[config.mk]
export PLATFORM = ihp-sg13g2
export DESIGN_NAME = piezo_tone_gen
export DESIGN_NICKNAME = d
export VERILOG_FILES = /design/src/rtl/piezo_tone_gen.sv
export SDC_FILE = /design/constraint.sdc
export NUM_CORES = 1
export LEC_CHECK = 0
export BUFFER_PORTS_ARGS = -buffer_cell sg13g2_buf_2
export CORE_MARGIN = 22
export CORE_UTILIZATION = 55
export CTS_CLUSTER_SIZE = 4
export DETAILED_ROUTE_END_ITERATION = 10
export PLACE_DENSITY = 0.83
export SYNTH_ARGS = -nofsm -noshare
export SYNTH_HDL_FRONTEND = slang
export SYNTH_SLANG_ARGS = --single-unit
[constraint.sdc]
create_clock -name clk -period 2.7 [get_ports clk]
set_input_delay 0.405 -clock clk [delete_from_list [all_inputs] [get_ports clk]]
set_output_delay 0.405 -clock clk [all_outputs]
set_load 0.005 [all_outputs]
[src/rtl/piezo_tone_gen.sv]
// Note player for the piezo sound stage: accepts a note code, plays a square
// wave at its pitch for DUR_CYC cycles, then holds GAP_CYC cycles of silence.
module piezo_tone_gen #(
    parameter int FRQ     = 1_000_000,
    parameter int DUR_CYC = 10_000,
    parameter int GAP_CYC = 1_000
) (
    input  logic       clk,
    input  logic       rst,
    input  logic [3:0] note_code,
    input  logic       note_valid,
    output logic       note_ready,
    input  logic       stop,
    output logic       piezo,
    output logic       busy,
    output logic       note_done,
    output logic [3:0] cur_note
);

    localparam int HP_MAX  = FRQ / (2 * 262);
    localparam int CNT_MAX = (DUR_CYC > GAP_CYC)
                           ? ((DUR_CYC > HP_MAX) ? DUR_CYC : HP_MAX)
                           : ((GAP_CYC > HP_MAX) ? GAP_CYC : HP_MAX);
    localparam int CW = $clog2(CNT_MAX) + 1;

    localparam logic [CW-1:0] DUR_LAST = CW'(DUR_CYC - 1);
    localparam logic [CW-1:0] GAP_LAST = (GAP_CYC > 0) ? CW'(GAP_CYC - 1) : '0;

    typedef enum logic [1:0] {IDLE, PLAY, GAP} state_t;

    state_t        state, state_nxt;
    logic [CW-1:0] dur_cnt;
    logic [CW-1:0] hp_cnt;
    logic [CW-1:0] hp_last;
    logic          done_nxt;

    function automatic logic [CW-1:0] hp_of(input logic [3:0] code);
        case (code)
            4'd1:    hp_of = CW'(FRQ / (2 * 262));
            4'd2:    hp_of = CW'(FRQ / (2 * 294));
            4'd3:    hp_of = CW'(FRQ / (2 * 330));
            4'd4:    hp_of = CW'(FRQ / (2 * 349));
            4'd5:    hp_of = CW'(FRQ / (2 * 392));
            4'd6:    hp_of = CW'(FRQ / (2 * 440));
            4'd7:    hp_of = CW'(FRQ / (2 * 494));
            4'd8:    hp_of = CW'(FRQ / (2 * 523));
            default: hp_of = '0;
        endcase
    endfunction

    assign hp_last    = hp_of(cur_note) - 1'b1;
    assign busy       = (state != IDLE);
    assign note_ready = (state == IDLE) & ~stop & ~rst;

    always_comb begin
        state_nxt = state;
        done_nxt  = 1'b0;
        case (state)
            IDLE: if (note_valid && note_ready) state_nxt = PLAY;
            PLAY: begin
                if (stop) begin
                    state_nxt = IDLE;
                end else if (dur_cnt == DUR_LAST) begin
                    state_nxt = (GAP_CYC == 0) ? IDLE : GAP;
                    done_nxt  = (GAP_CYC == 0);
                end
            end
            GAP: begin
                if (stop) begin
                    state_nxt = IDLE;
                end else if (dur_cnt == GAP_LAST) begin
                    state_nxt = IDLE;
                    done_nxt  = 1'b1;
                end
            end
            default: state_nxt = IDLE;
        endcase
    end

    always_ff @(posedge clk) begin
        if (rst) begin
            state <= IDLE;
        end else begin
            state <= state_nxt;
        end
    end

    always_ff @(posedge clk) begin
        if (rst) begin
            dur_cnt   <= '0;
            hp_cnt    <= '0;
            piezo     <= 1'b0;
            note_done <= 1'b0;
            cur_note  <= '0;
        end else begin
            note_done <= done_nxt;
            if (state == IDLE) begin
                if (state_nxt == PLAY) begin
                    cur_note <= (note_code > 4'd8) ? 4'd0 : note_code;
                    dur_cnt  <= '0;
                    hp_cnt   <= '0;
                    piezo    <= 1'b0;
                end
            end else if (state_nxt != state) begin
                dur_cnt <= '0;
                hp_cnt  <= '0;
                piezo   <= 1'b0;
                if (state_nxt == IDLE) cur_note <= '0;
            end else begin
                dur_cnt <= dur_cnt + 1'b1;
                // Tone counter holds for the first PLAY cycle so the first
                // half-period spans HP+1 cycles from the accept edge.
                if (state == PLAY && cur_note != 4'd0 && dur_cnt != '0) begin
                    if (hp_cnt == hp_last) begin
                        hp_cnt <= '0;
                        piezo  <= ~piezo;
                    end else begin
                        hp_cnt <= hp_cnt + 1'b1;
                    end
                end
            end
        end
    end

endmodule

---- Word-level counts from Yosys, hierarchy flattened ----
Memory sizes are Yosys's and may differ from the RTL's. A register that Yosys moved wholly into a read port is not among the register bits.
Cells that the tools add are included.
storage, ports and cells
  flip-flop bits (word level) ............. 38
  latch bits .............................. 0
  RAM bits ................................ 0
  bits in read-only memories .............. 176
  input port bits ......................... 8
  output and inout port bits .............. 8
  memories kept ........................... 1
memories
  name              depth  bits a word  read ports  clocked after memory_dff  write ports  line  text
  (name not given)  16     11           1           1                         0            38    case (code)
cells by class
  $add $sub $neg .......................... 3
  $mul .................................... 0
  div/mod/pow operators ................... 0
  magnitude comparators ................... 1
  eq/ne operators ......................... 8
  shift operators ......................... 0
  mux-type cells .......................... 26
  bitwise gates (word level) .............. 6
  reduce and logical (&&, ||, !) cells .... 16
operators with widths
  cell                     number
  $mux W15                 7
  $add A15 B1 Y15 const B  2
  $mux W4                  7
  $eq A15 B10 Y1 const B   1
  $eq A15 B14 Y1 const B   1
  $eq A15 B15 Y1           1
  $reduce_bool A15 Y1      1
  $sub A15 B1 Y15 const B  1
  $mux W2                  5
  $mux W1                  6
  $pmux W2 S3              1
  $reduce_and A3 Y1        2
  $reduce_bool A2 Y1       3
  $reduce_bool A3 Y1       2
  $eq A2 B1 Y1 const B     2
  $gt A4 B4 Y1 const B     1
  $logic_not A2 Y1         2
  $not A1 Y1               4
  $reduce_bool A4 Y1       1
  $logic_and A1 B1 Y1      3
  $reduce_or A3 Y1         1
  $and A1 B1 Y1            2
  $eq A2 B2 Y1 const B     1
  $ne A2 B1 Y1 const B     1
  other kinds (2)          2

---- Logic depth before layout (Yosys ltp) ----
Gate-level depths: netlist (run 1).
  depth after elaboration ................. 12
  gate-level depth with buffers ........... 9
  depth with buffers taken out ............ 7

---- Least setup slack after synthesis (run 1) ----
OpenSTA, ideal clock, no wires.
  kind .................................... in2reg
  start ................................... input port stop
  end ..................................... register dur_cnt[14]
  library setup time ...................... 0.121 ns
  arrival time ............................ 1.365 ns
  required time ........................... 2.579 ns
  setup slack ............................. 1.213 ns
  stages .................................. 8
  path through ............................ nor2_2 -> a21o_1 -> buf_2 -> nand4_1 -> nor3_2 -> nand4_1 -> xor2_1 -> nor2_1
between the ends
  longest elaborated chain between the ends .. 9
  elaborated cells between the ends (all ways) .. 13
  those cells by class .................... eq/ne (3); mux (6); bitwise (3); reduce/logical (1)
ends and longest elaborated chain
  element                     line  text
  start: declaration          13    input logic stop,
  $not A1 Y1                  53    assign note_ready = (state == IDLE) & ~stop & ~rst;
  $and A1 B1 Y1 (2 in a row)  53
  $logic_and A1 B1 Y1         59    IDLE: if (note_valid && note_ready) state_nxt = PLAY;
  $mux W2                     59
  $pmux W2 S3 (*)             58    case (state)
  $ne A2 B2 Y1                104   end else if (state_nxt != state) begin
  $mux W15                    104
  $mux W15                    97    if (state == IDLE) begin
  end signal: assignment      110   dur_cnt <= dur_cnt + 1'b1;
  end: declaration            32    logic [CW-1:0] dur_cnt;
Mark *: on every way between the ends. The rest lies on a longest branch, timed or not.
A chain may end at the register's enable or synchronous reset.

==> flow_summary.toml, run 1 <==
[pwr]
power_density_nw_per_um2 = 221
swShare = 0.156
p_sw_mw = 0.204
power_mw = 1.31
seq_power_share = 0.731
peakVddDrop_uv = 1240
power_frac_comb = 0.064
p_int_mw = 1.11
p_leak_nw = 255
clock_power_share = 0.205

[global_routing]
grt_pass1_wl_um = 14600
antenna_found_initial = 0
grt_overflow = 0
grt_max_degree = 9
grt_usage = 0.0637
grt_pass1_vias = 2512

[floorplanning]
start_util = 0.555
nWellTaps = 0
coreArea_um2 = 9720
rows = 26
design.die.area_um2 = 20400
ioPinCount = 16
dieHeight_um = 143
die_w_um = 143

[route]
ant_nets = 0
routedWlPerCell_um = 21.1
wl_metal3_um = 3750
dr.pass1.iters = 4
drt_iter0_drc = 193
drc = 0
wl_metal4_um = 359
wirelength_um = 8910
routed_via_density = 6.14
wl_metal2_um = 4790
via_count = 2599
top_layer_used = "Metal4"

[synth]
synth_most_common_cell = "dfrbpq_1"
ys_top_cells_by_area = "dfrbpq_1, nor2_1, o21ai_1"
synth-seq-cells = 47
synth_ff_type = "dfrbpq_1"
netlist_instances = 350
yosys.area.top_type_share = 0.427
synth_commonest_cells = "dfrbpq_1, nor2_1, o21ai_1, nand2_1, inv_1"
synth-seq-area-share = 0.427
synth_cell_types = 39
synth.avg_cell_area_um2 = 15.4
yosys_warnings = 1
synth_largest_area_cell = "dfrbpq_1"
syn_area_um2 = 5390

[job]
maxCapViolations = 0

[critical_path]
cp.required_ps = 2780
arrival_ps = 2060
crit_type = "reg -> reg"
cp.buffers_inverters = 1
r2r-start = "dur_cnt[2]$_SDFFE_PP0P_"
slowest_stage = "a22oi_1"
cp_cell_sequence = "and4_2, nand4_1, a22oi_1, o21ai_1, buf_1, nor2_2, nand2_1, a221oi_1"
slowest_delay_ps = 290
cp_top_family = "compound AO/OA/AOI/OAI gates"
cp-start-kind = "flop"
endpoint_kind = "flop"
cp_max_fo = 8
startpoint = "dur_cnt[2]$_SDFFE_PP0P_"

[cts]
cts_hold_buf = 0
clk_latency_ps = 230
path_clk_slew_ps = 50
htree_levels = 3
cts_buffer_depth = 2
cts_tree = "built"
root_buffer = "buf_4"
numCtsBuffers = 9
cts_resized = 0
clock-sinks = 47
postCtsSetupRepairBufs = 0

[timing]
finalCritPeriodShare = 0.732
worst_pin_slew_ps = 392
fin_skew_ps = 7.28
max_freq_mhz = 506
fanout_violations = 0
hold_violations = 0
rsz0062_at_grt = "no"
slew-limit-headroom = 0.844
final-max-slew-violation-count = 0
fin_crit_ps = 1980
setup_viol = 0
setup-tns-final_ps = 0

[placement]
dp_hpwl_um = 7010
numPortBuffers = 15
gp_congestion = 0.515

[finish]
area_growth_pct = 10.5
nets = 432
multi_input_area_um2 = 2830
ff_latch_area_um2 = 2300
n_fill_cell = 524
diodes = 0
drive_gt1_frac = 0.104

[min_path]
min_from = "hp_cnt[3]$_SDFFE_PP0P_"
min_path_type = "reg -> reg"

[outcome]
status = "completed"
-- cell usage in the layout, fill, tap and decap left out, types with 8 or more instances in the layout --
| master | netlist | final |
|---|---|---|
| buf_2 | 4 | 15 |
| nand3_1 | 16 | 16 |
| o21ai_1 | 22 | 22 |
| xnor2_1 | 10 | 10 |
| dfrbpq_1 | 47 | 47 |
| nor3_1 | 13 | 13 |
| inv_1 | 19 | 20 |
| buf_1 | 6 | 14 |
| nor2b_1 | 11 | 11 |
| buf_4 | 1 | 9 |
| a21oi_1 | 17 | 17 |
| nand2_1 | 20 | 20 |
| a22oi_1 | 9 | 9 |
| nand4_1 | 15 | 15 |
| and2_1 | 11 | 11 |
| tiehi | 1 | 47 |
| or2_1 | 8 | 8 |
| nor2_1 | 36 | 36 |
| xor2_1 | 12 | 12 |
-- final cells by class --
type                       instances  area share
clock buffer                       9      0.0219
multi-input combinational        270       0.475
tie                               47      0.0573
inverter                          20      0.0186
timing repair buffer              29      0.0399
sequential                        47       0.387
clock inverter                     1    0.000914
-- power by group through the flow --
stage / combinational, mW / clock, mW / sequential [mW]
global placement: 0.0787 / 0 / 0.973
detailed placement: 0.0812 / 0 / 0.973
finish: 0.0837 / 0.269 / 0.961
CTS: 0.0815 / 0.279 / 0.960
global route: 0.0929 / 0.303 / 0.961
floorplan: 0.0619 / 0 / 0.970
-- worst paths after layout --
check | end | slack [ps] | cells past startpoint
hold reg to reg | hp_cnt[3]$_SDFFE_PP0P_ | 350 | 2
hold / removal | hp_cnt[3]$_SDFFE_PP0P_ | 350 | 2
setup reg to reg | flop | 720 | 8
setup / recovery | flop | 720 | 8
-- routing by layer --
metal / global-route usage / up-vias
Metal5: 0 / -
Metal4: 0 / 0
Metal3: 0.0926 / 72
Metal2: 0.172 / 1156
Metal1: - / 1371
-- metrics by stage --
stage	area [um^2]	utilization	std cells	hold WS (ps)	setup WS, ps
floorplan	5720	-	396	281	1210
global placement	5820	0.599	413	322	846
detailed placement	5820	0.599	413	328	787
CTS	5960	0.613	423	340	755
global route	5960	0.613	423	354	567
finish	5960	0.613	423	346	722
-- worst reg2reg max path, delay by kind of cell, from the launching register on --
family | cells | stage delay [ps]
AO/OA/AOI/OAI | 3 | 740
AND/OR/NAND/NOR | 4 | 660
flip-flops | 1 | 270
buffers and inverters | 1 | 180
-- kinds of logic after synthesis --
family	count (synthesis)	synth area share
compound gates	58	0.109
xor+xnor	22	0.0593
buf+inv	32	0.0465
flops	47	0.427
mux	5	0.0168
other cells	1	0.00135
simple gates	185	0.340
Power figures use the tool's default switching activity.
==> inputs of run 2 (changes only) <==
clock period = 1.87 ns   (was 2.7 ns; I/O delays follow)
==> run 2 against run 1 <==
  * Design area up 0.85%
  * Wire length down 3.2%
  * Worst setup slack worse by 530 ps
  * Combinational power up 45%
  * Count of clock-buffer cells in the layout unchanged
  * Sequential share of layout area fell by 0.33 points
  * Largest power group unchanged
==> flow_summary.toml, run 2 (synthesis results as in run 1) <==
[route]
ant_nets = 0
wirelength_um = 8620
dr.pass1.iters = 4
routed_via_density = 6.06
via_count = 2606
drt_iter0_drc = 238
wl_metal4_um = 477
drc = 0
wl_metal2_um = 4490
routedWlPerCell_um = 20.0
wl_metal3_um = 3660

[pwr]
power_density_nw_per_um2 = 317
power_mw = 1.91
p_leak_nw = 254
peakVddDrop_uv = 2960

[placement]
pre_cts_ws_ps = 199
numPortBuffers = 15
gp_congestion = 0.518
placed_area_um2 = 5870
dp_hpwl_um = 6770

[floorplanning]
ioPinCount = 16
rows = 26
dieHeight_um = 143
coreArea_um2 = 9720
design.die.area_um2 = 20400
nWellTaps = 0
die_w_um = 143
start_util = 0.555

[timing]
final-max-slew-violation-count = 0
hold_violations = 0
setup_slack_ps = 190
fin_crit_ps = 1680
setup-tns-final_ps = 0
fanout_violations = 0
slew-limit-headroom = 0.859
max_freq_mhz = 595
setup_viol = 0
fin_skew_ps = 7.25
rsz0062_at_grt = "no"
finalCritPeriodShare = 0.899
worst_pin_slew_ps = 354

[critical_path]
rrSetupSlack_ps = 190
r2r-start = "dur_cnt[2]$_SDFFE_PP0P_"
arrival_ps = 1790
cp-start-kind = "flop"
cp_cell_sequence = "and4_2, nand4_1, a22oi_1, o21ai_1, buf_1, nor2b_1, nand3b_1, a21oi_1"
slowest_stage = "a22oi_1"
cp.buffers_inverters = 1
cp_top_family = "simple AND/OR/NAND/NOR gates"
slowest_delay_ps = 270
crit_type = "reg -> reg"
cp.required_ps = 1980
cp_max_fo = 7
reg2reg_depth = 8
endpoint_kind = "flop"

[global_routing]
grt_usage = 0.0626
grt_pass1_wl_um = 14400
grt_overflow = 0
grt_pass1_vias = 2549
antenna_found_initial = 0
grt_max_degree = 9

[finish]
drive_gt1_frac = 0.102
diodes = 0
area_growth_pct = 11.5
postLayoutCellArea_um2 = 6010
nets = 439
most-common-layout-cells = "dfrbpq_1, tiehi, nor2_1"

[cts]
cts_hold_buf = 0
clk_latency_ps = 230
numCtsBuffers = 9
path_clk_slew_ps = 50
htree_levels = 3
cts_resized = 0
postCtsSetupRepairBufs = 0
cts_buffer_depth = 2
root_buffer = "buf_4"
cts_tree = "built"
clock-sinks = 47

[outcome]
status = "completed"

[min_path]
whs_endpoint = "state[0]$_SDFF_PP0_"
hold_path_depth = 3
min_path_type = "in -> reg"
min_from = "note_valid"

[job]
maxCapViolations = 0
## run 2: cell types whose count changed in the layout (fill, tap and decap cells not counted)
| cell | before | now |
|---|---|---|
| buf_1 | 14 | 21 |
## run 2: report_power, final
part	total, mW	switching, mW	internal, mW
clock	0.399	0.220	0.179
sequential	1.39	0.0112	1.37
combinational	0.121	0.0729	0.0484
## run 2: worst min-delay path, stage by stage
cell and delay [ps]:
buf_2 80, nor2_1 60, nor4_1 50
## run 2: worst max path at each step
stage	from	endpoint	slack, ps	depth (start not counted)
2_1_floorplan	dur_cnt[3]$_SDFFE_PP0P_	flop	450	8
3_3_place_gp	dur_cnt[2]$_SDFFE_PP0P_	flop	280	8
3_5_place_dp	dur_cnt[2]$_SDFFE_PP0P_	flop	200	8
4_1_cts	dur_cnt[2]$_SDFFE_PP0P_	flop	170	8
5_1_grt	dur_cnt[2]$_SDFFE_PP0P_	flop	20	8
6_report	dur_cnt[2]$_SDFFE_PP0P_	flop	190	8
## run 2: final cells by class
| class | count | area, um^2 |
|---|---|---|
| Fill cell | 510 | 3710 |
| Timing Repair Buffer | 36 | 288 |
| Clock buffer | 9 | 131 |
| Sequential cell | 47 | 2300 |
| Multi-Input combinational cell | 270 | 2830 |
| Clock inverter | 1 | 5.44 |
| Inverter | 20 | 111 |
| Tie cell | 47 | 341 |
## run 2: layer usage
metal	share of wire	vias to the layer above	GRT usage
Metal3	0.42	106	0.0937
Metal4	0.055	0	0
Metal5	0	-	0
Metal1	-	1384	-
Metal2	0.52	1116	0.166
## run 2: through the flow
stage                      util  hold slack [ps]  instances
after detailed placement  0.604              314        420
after global placement    0.604              303        420
after global routing      0.618              246        430
after floorplan               -              281        396
after CTS                 0.618              245        430
final                     0.618              261        430
==> inputs of run 3 (changes only) <==
CTS_BUF_LIST = sg13g2_buf_16   (was default)
HOLD_SLACK_MARGIN = 0.15   (was default)
==> run 3 against run 2 <==
  * Design area grew 4.8%
  * Register-to-register slack is essentially flat
  * Combinational power is essentially flat
  * Global-route usage is essentially flat
  * Worst hold slack gained 55 ps
  * Largest cell class unchanged
  * Clock power grew to 2.5 times the previous value
  * Sequential power is essentially flat
  * First-iteration DRC count shrank 22%
  * Critical path type unchanged
  * Wire length grew 1.2%
  * Largest power group unchanged
  * Core utilization grew 2.9 points
  * Critical path depth grew 1
  * Via count is essentially flat
==> flow_summary.toml, run 3 (synthesis results as in run 1) <==
[outcome]
status = "completed"

[timing]
fin_crit_ps = 1680
fin_skew_ps = 2.04
worst_pin_slew_ps = 341
max_freq_mhz = 594
setup-tns-final_ps = 0
fanout_violations = 0
finalCritPeriodShare = 0.900
slew-limit-headroom = 0.864
final-max-slew-violation-count = 0
rsz0062_at_grt = "no"
setup_viol = 0
hold_violations = 0

[floorplanning]
dieHeight_um = 143
rows = 26
start_util = 0.555
ioPinCount = 16
coreArea_um2 = 9720
design.die.area_um2 = 20400
die_w_um = 143
nWellTaps = 0

[route]
wirelength_um = 8720
dr.pass1.iters = 4
drc = 0
wl_metal2_um = 4680
routed_via_density = 6.05
wl_metal3_um = 3660
via_count = 2607
wl_metal4_um = 385
ant_nets = 0
routedWlPerCell_um = 20.2
drt_iter0_drc = 186

[job]
maxCapViolations = 0

[global_routing]
grt_overflow = 0
grt_max_degree = 9
grt_pass1_vias = 2546
grt_pass1_wl_um = 14400
antenna_found_initial = 0
grt_usage = 0.0624

[critical_path]
slowest_stage = "dfrbpq_1"
r2r-start = "dur_cnt[2]$_SDFFE_PP0P_"
reg2reg_depth = 9
cp.required_ps = 1900
rrSetupSlack_ps = 190
slowest_delay_ps = 240
cp_max_fo = 7
startpoint = "dur_cnt[2]$_SDFFE_PP0P_"
cp.buffers_inverters = 2
cp.depth = 9
endpoint_kind = "flop"
cp_cell_sequence = "and4_2, nand4_1, a22oi_1, buf_2, o21ai_1, buf_1, nor2b_1, nand3b_1, a21oi_1"
arrival_ps = 1710
crit_type = "reg -> reg"
cp-start-kind = "flop"
cp_top_family = "simple AND/OR/NAND/NOR gates"

[placement]
dp_hpwl_um = 6770
numPortBuffers = 15
gp_congestion = 0.518

[finish]
diodes = 0
n_fill_cell = 486
most-common-layout-cells = "dfrbpq_1, tiehi, nor2_1"
nets = 440
area_growth_pct = 16.8
drive_gt1_frac = 0.104

[cts]
cts_tree = "built"
postCtsSetupRepairBufs = 0
htree_levels = 3
clk_latency_ps = 160
root_buffer = "buf_16"
path_clk_slew_ps = 20
cts_buffer_depth = 2
numCtsBuffers = 9
cts_hold_buf = 0
clock-sinks = 47
cts_resized = 0

[pwr]
p_leak_nw = 246
seq_power_share = 0.554
power_mw = 2.51
peakVddDrop_uv = 4620
power_density_nw_per_um2 = 400
clock_power_share = 0.397
p_sw_mw = 0.382
swShare = 0.152
power_frac_comb = 0.049
p_int_mw = 2.13

[min_path]
min_path_type = "reg -> reg"
-- run 3: changes by cell type in the layout (fill, tap and decap cells not counted) --
| cell | change |
|---|---|
| buf_16 | +9 |
| buf_2 | +1 |
| buf_4 | -9 |
-- run 3: worst min-delay path, stage by stage (launching register included) --
cell	delay, ps
dfrbpq_1	190
a21oi_1	60
a21oi_1	40
-- run 3: area by class of cell --
cell class	instances	area [um^2]	share of cell area
multi-input combinational	270	2830	0.449
sequential	47	2300	0.366
clock buffer	9	408	0.0649
tie	47	341	0.0542
timing repair buffer	37	298	0.0473
inverter	20	111	0.0176
clock inverter	1	5.44	0.000865
-- run 3: per-stage QoR --
stage	setup slack (ps)	area, um^2	util	cells	hold WS [ps]
6_report	188	6290	0.648	431	316
3_5_place_dp	199	5870	0.604	420	314
2_1_floorplan	446	5720	-	396	281
5_1_grt	83.0	6290	0.648	431	336
4_1_cts	137	6290	0.647	430	320
3_3_place_gp	278	5870	0.604	420	303
-- run 3: power by group through the flow --
stage	logic [mW]	clock network, mW	registers, mW
global route	0.135	1.05	1.39
finish	0.122	0.998	1.39
CTS	0.119	1.01	1.39
floorplan	0.0893	0	1.40
detailed placement	0.119	0	1.40
global placement	0.115	0	1.40
-- run 3: how the worst min path moves through the flow --
stage | endpoint | cells past startpoint | slack (ps) | start
2_1_floorplan | hp_cnt[3]$_SDFFE_PP0P_ | 2 | 280 | hp_cnt[3]$_SDFFE_PP0P_
3_3_place_gp | hp_cnt[3]$_SDFFE_PP0P_ | 2 | 300 | hp_cnt[3]$_SDFFE_PP0P_
3_5_place_dp | hp_cnt[3]$_SDFFE_PP0P_ | 2 | 310 | hp_cnt[3]$_SDFFE_PP0P_
4_1_cts | hp_cnt[3]$_SDFFE_PP0P_ | 2 | 320 | hp_cnt[3]$_SDFFE_PP0P_
5_1_grt | state[0]$_SDFF_PP0_ | 3 | 340 | note_valid
6_report | hp_cnt[3]$_SDFFE_PP0P_ | 2 | 320 | hp_cnt[3]$_SDFFE_PP0P_
-- run 3: metal layers --
metal,track usage,up-vias,share of wire
Metal1,-,1390,-
Metal2,0.167,1142,0.54
Metal3,0.0923,75,0.42
Metal4,0,0,0.044
Metal5,0,-,0
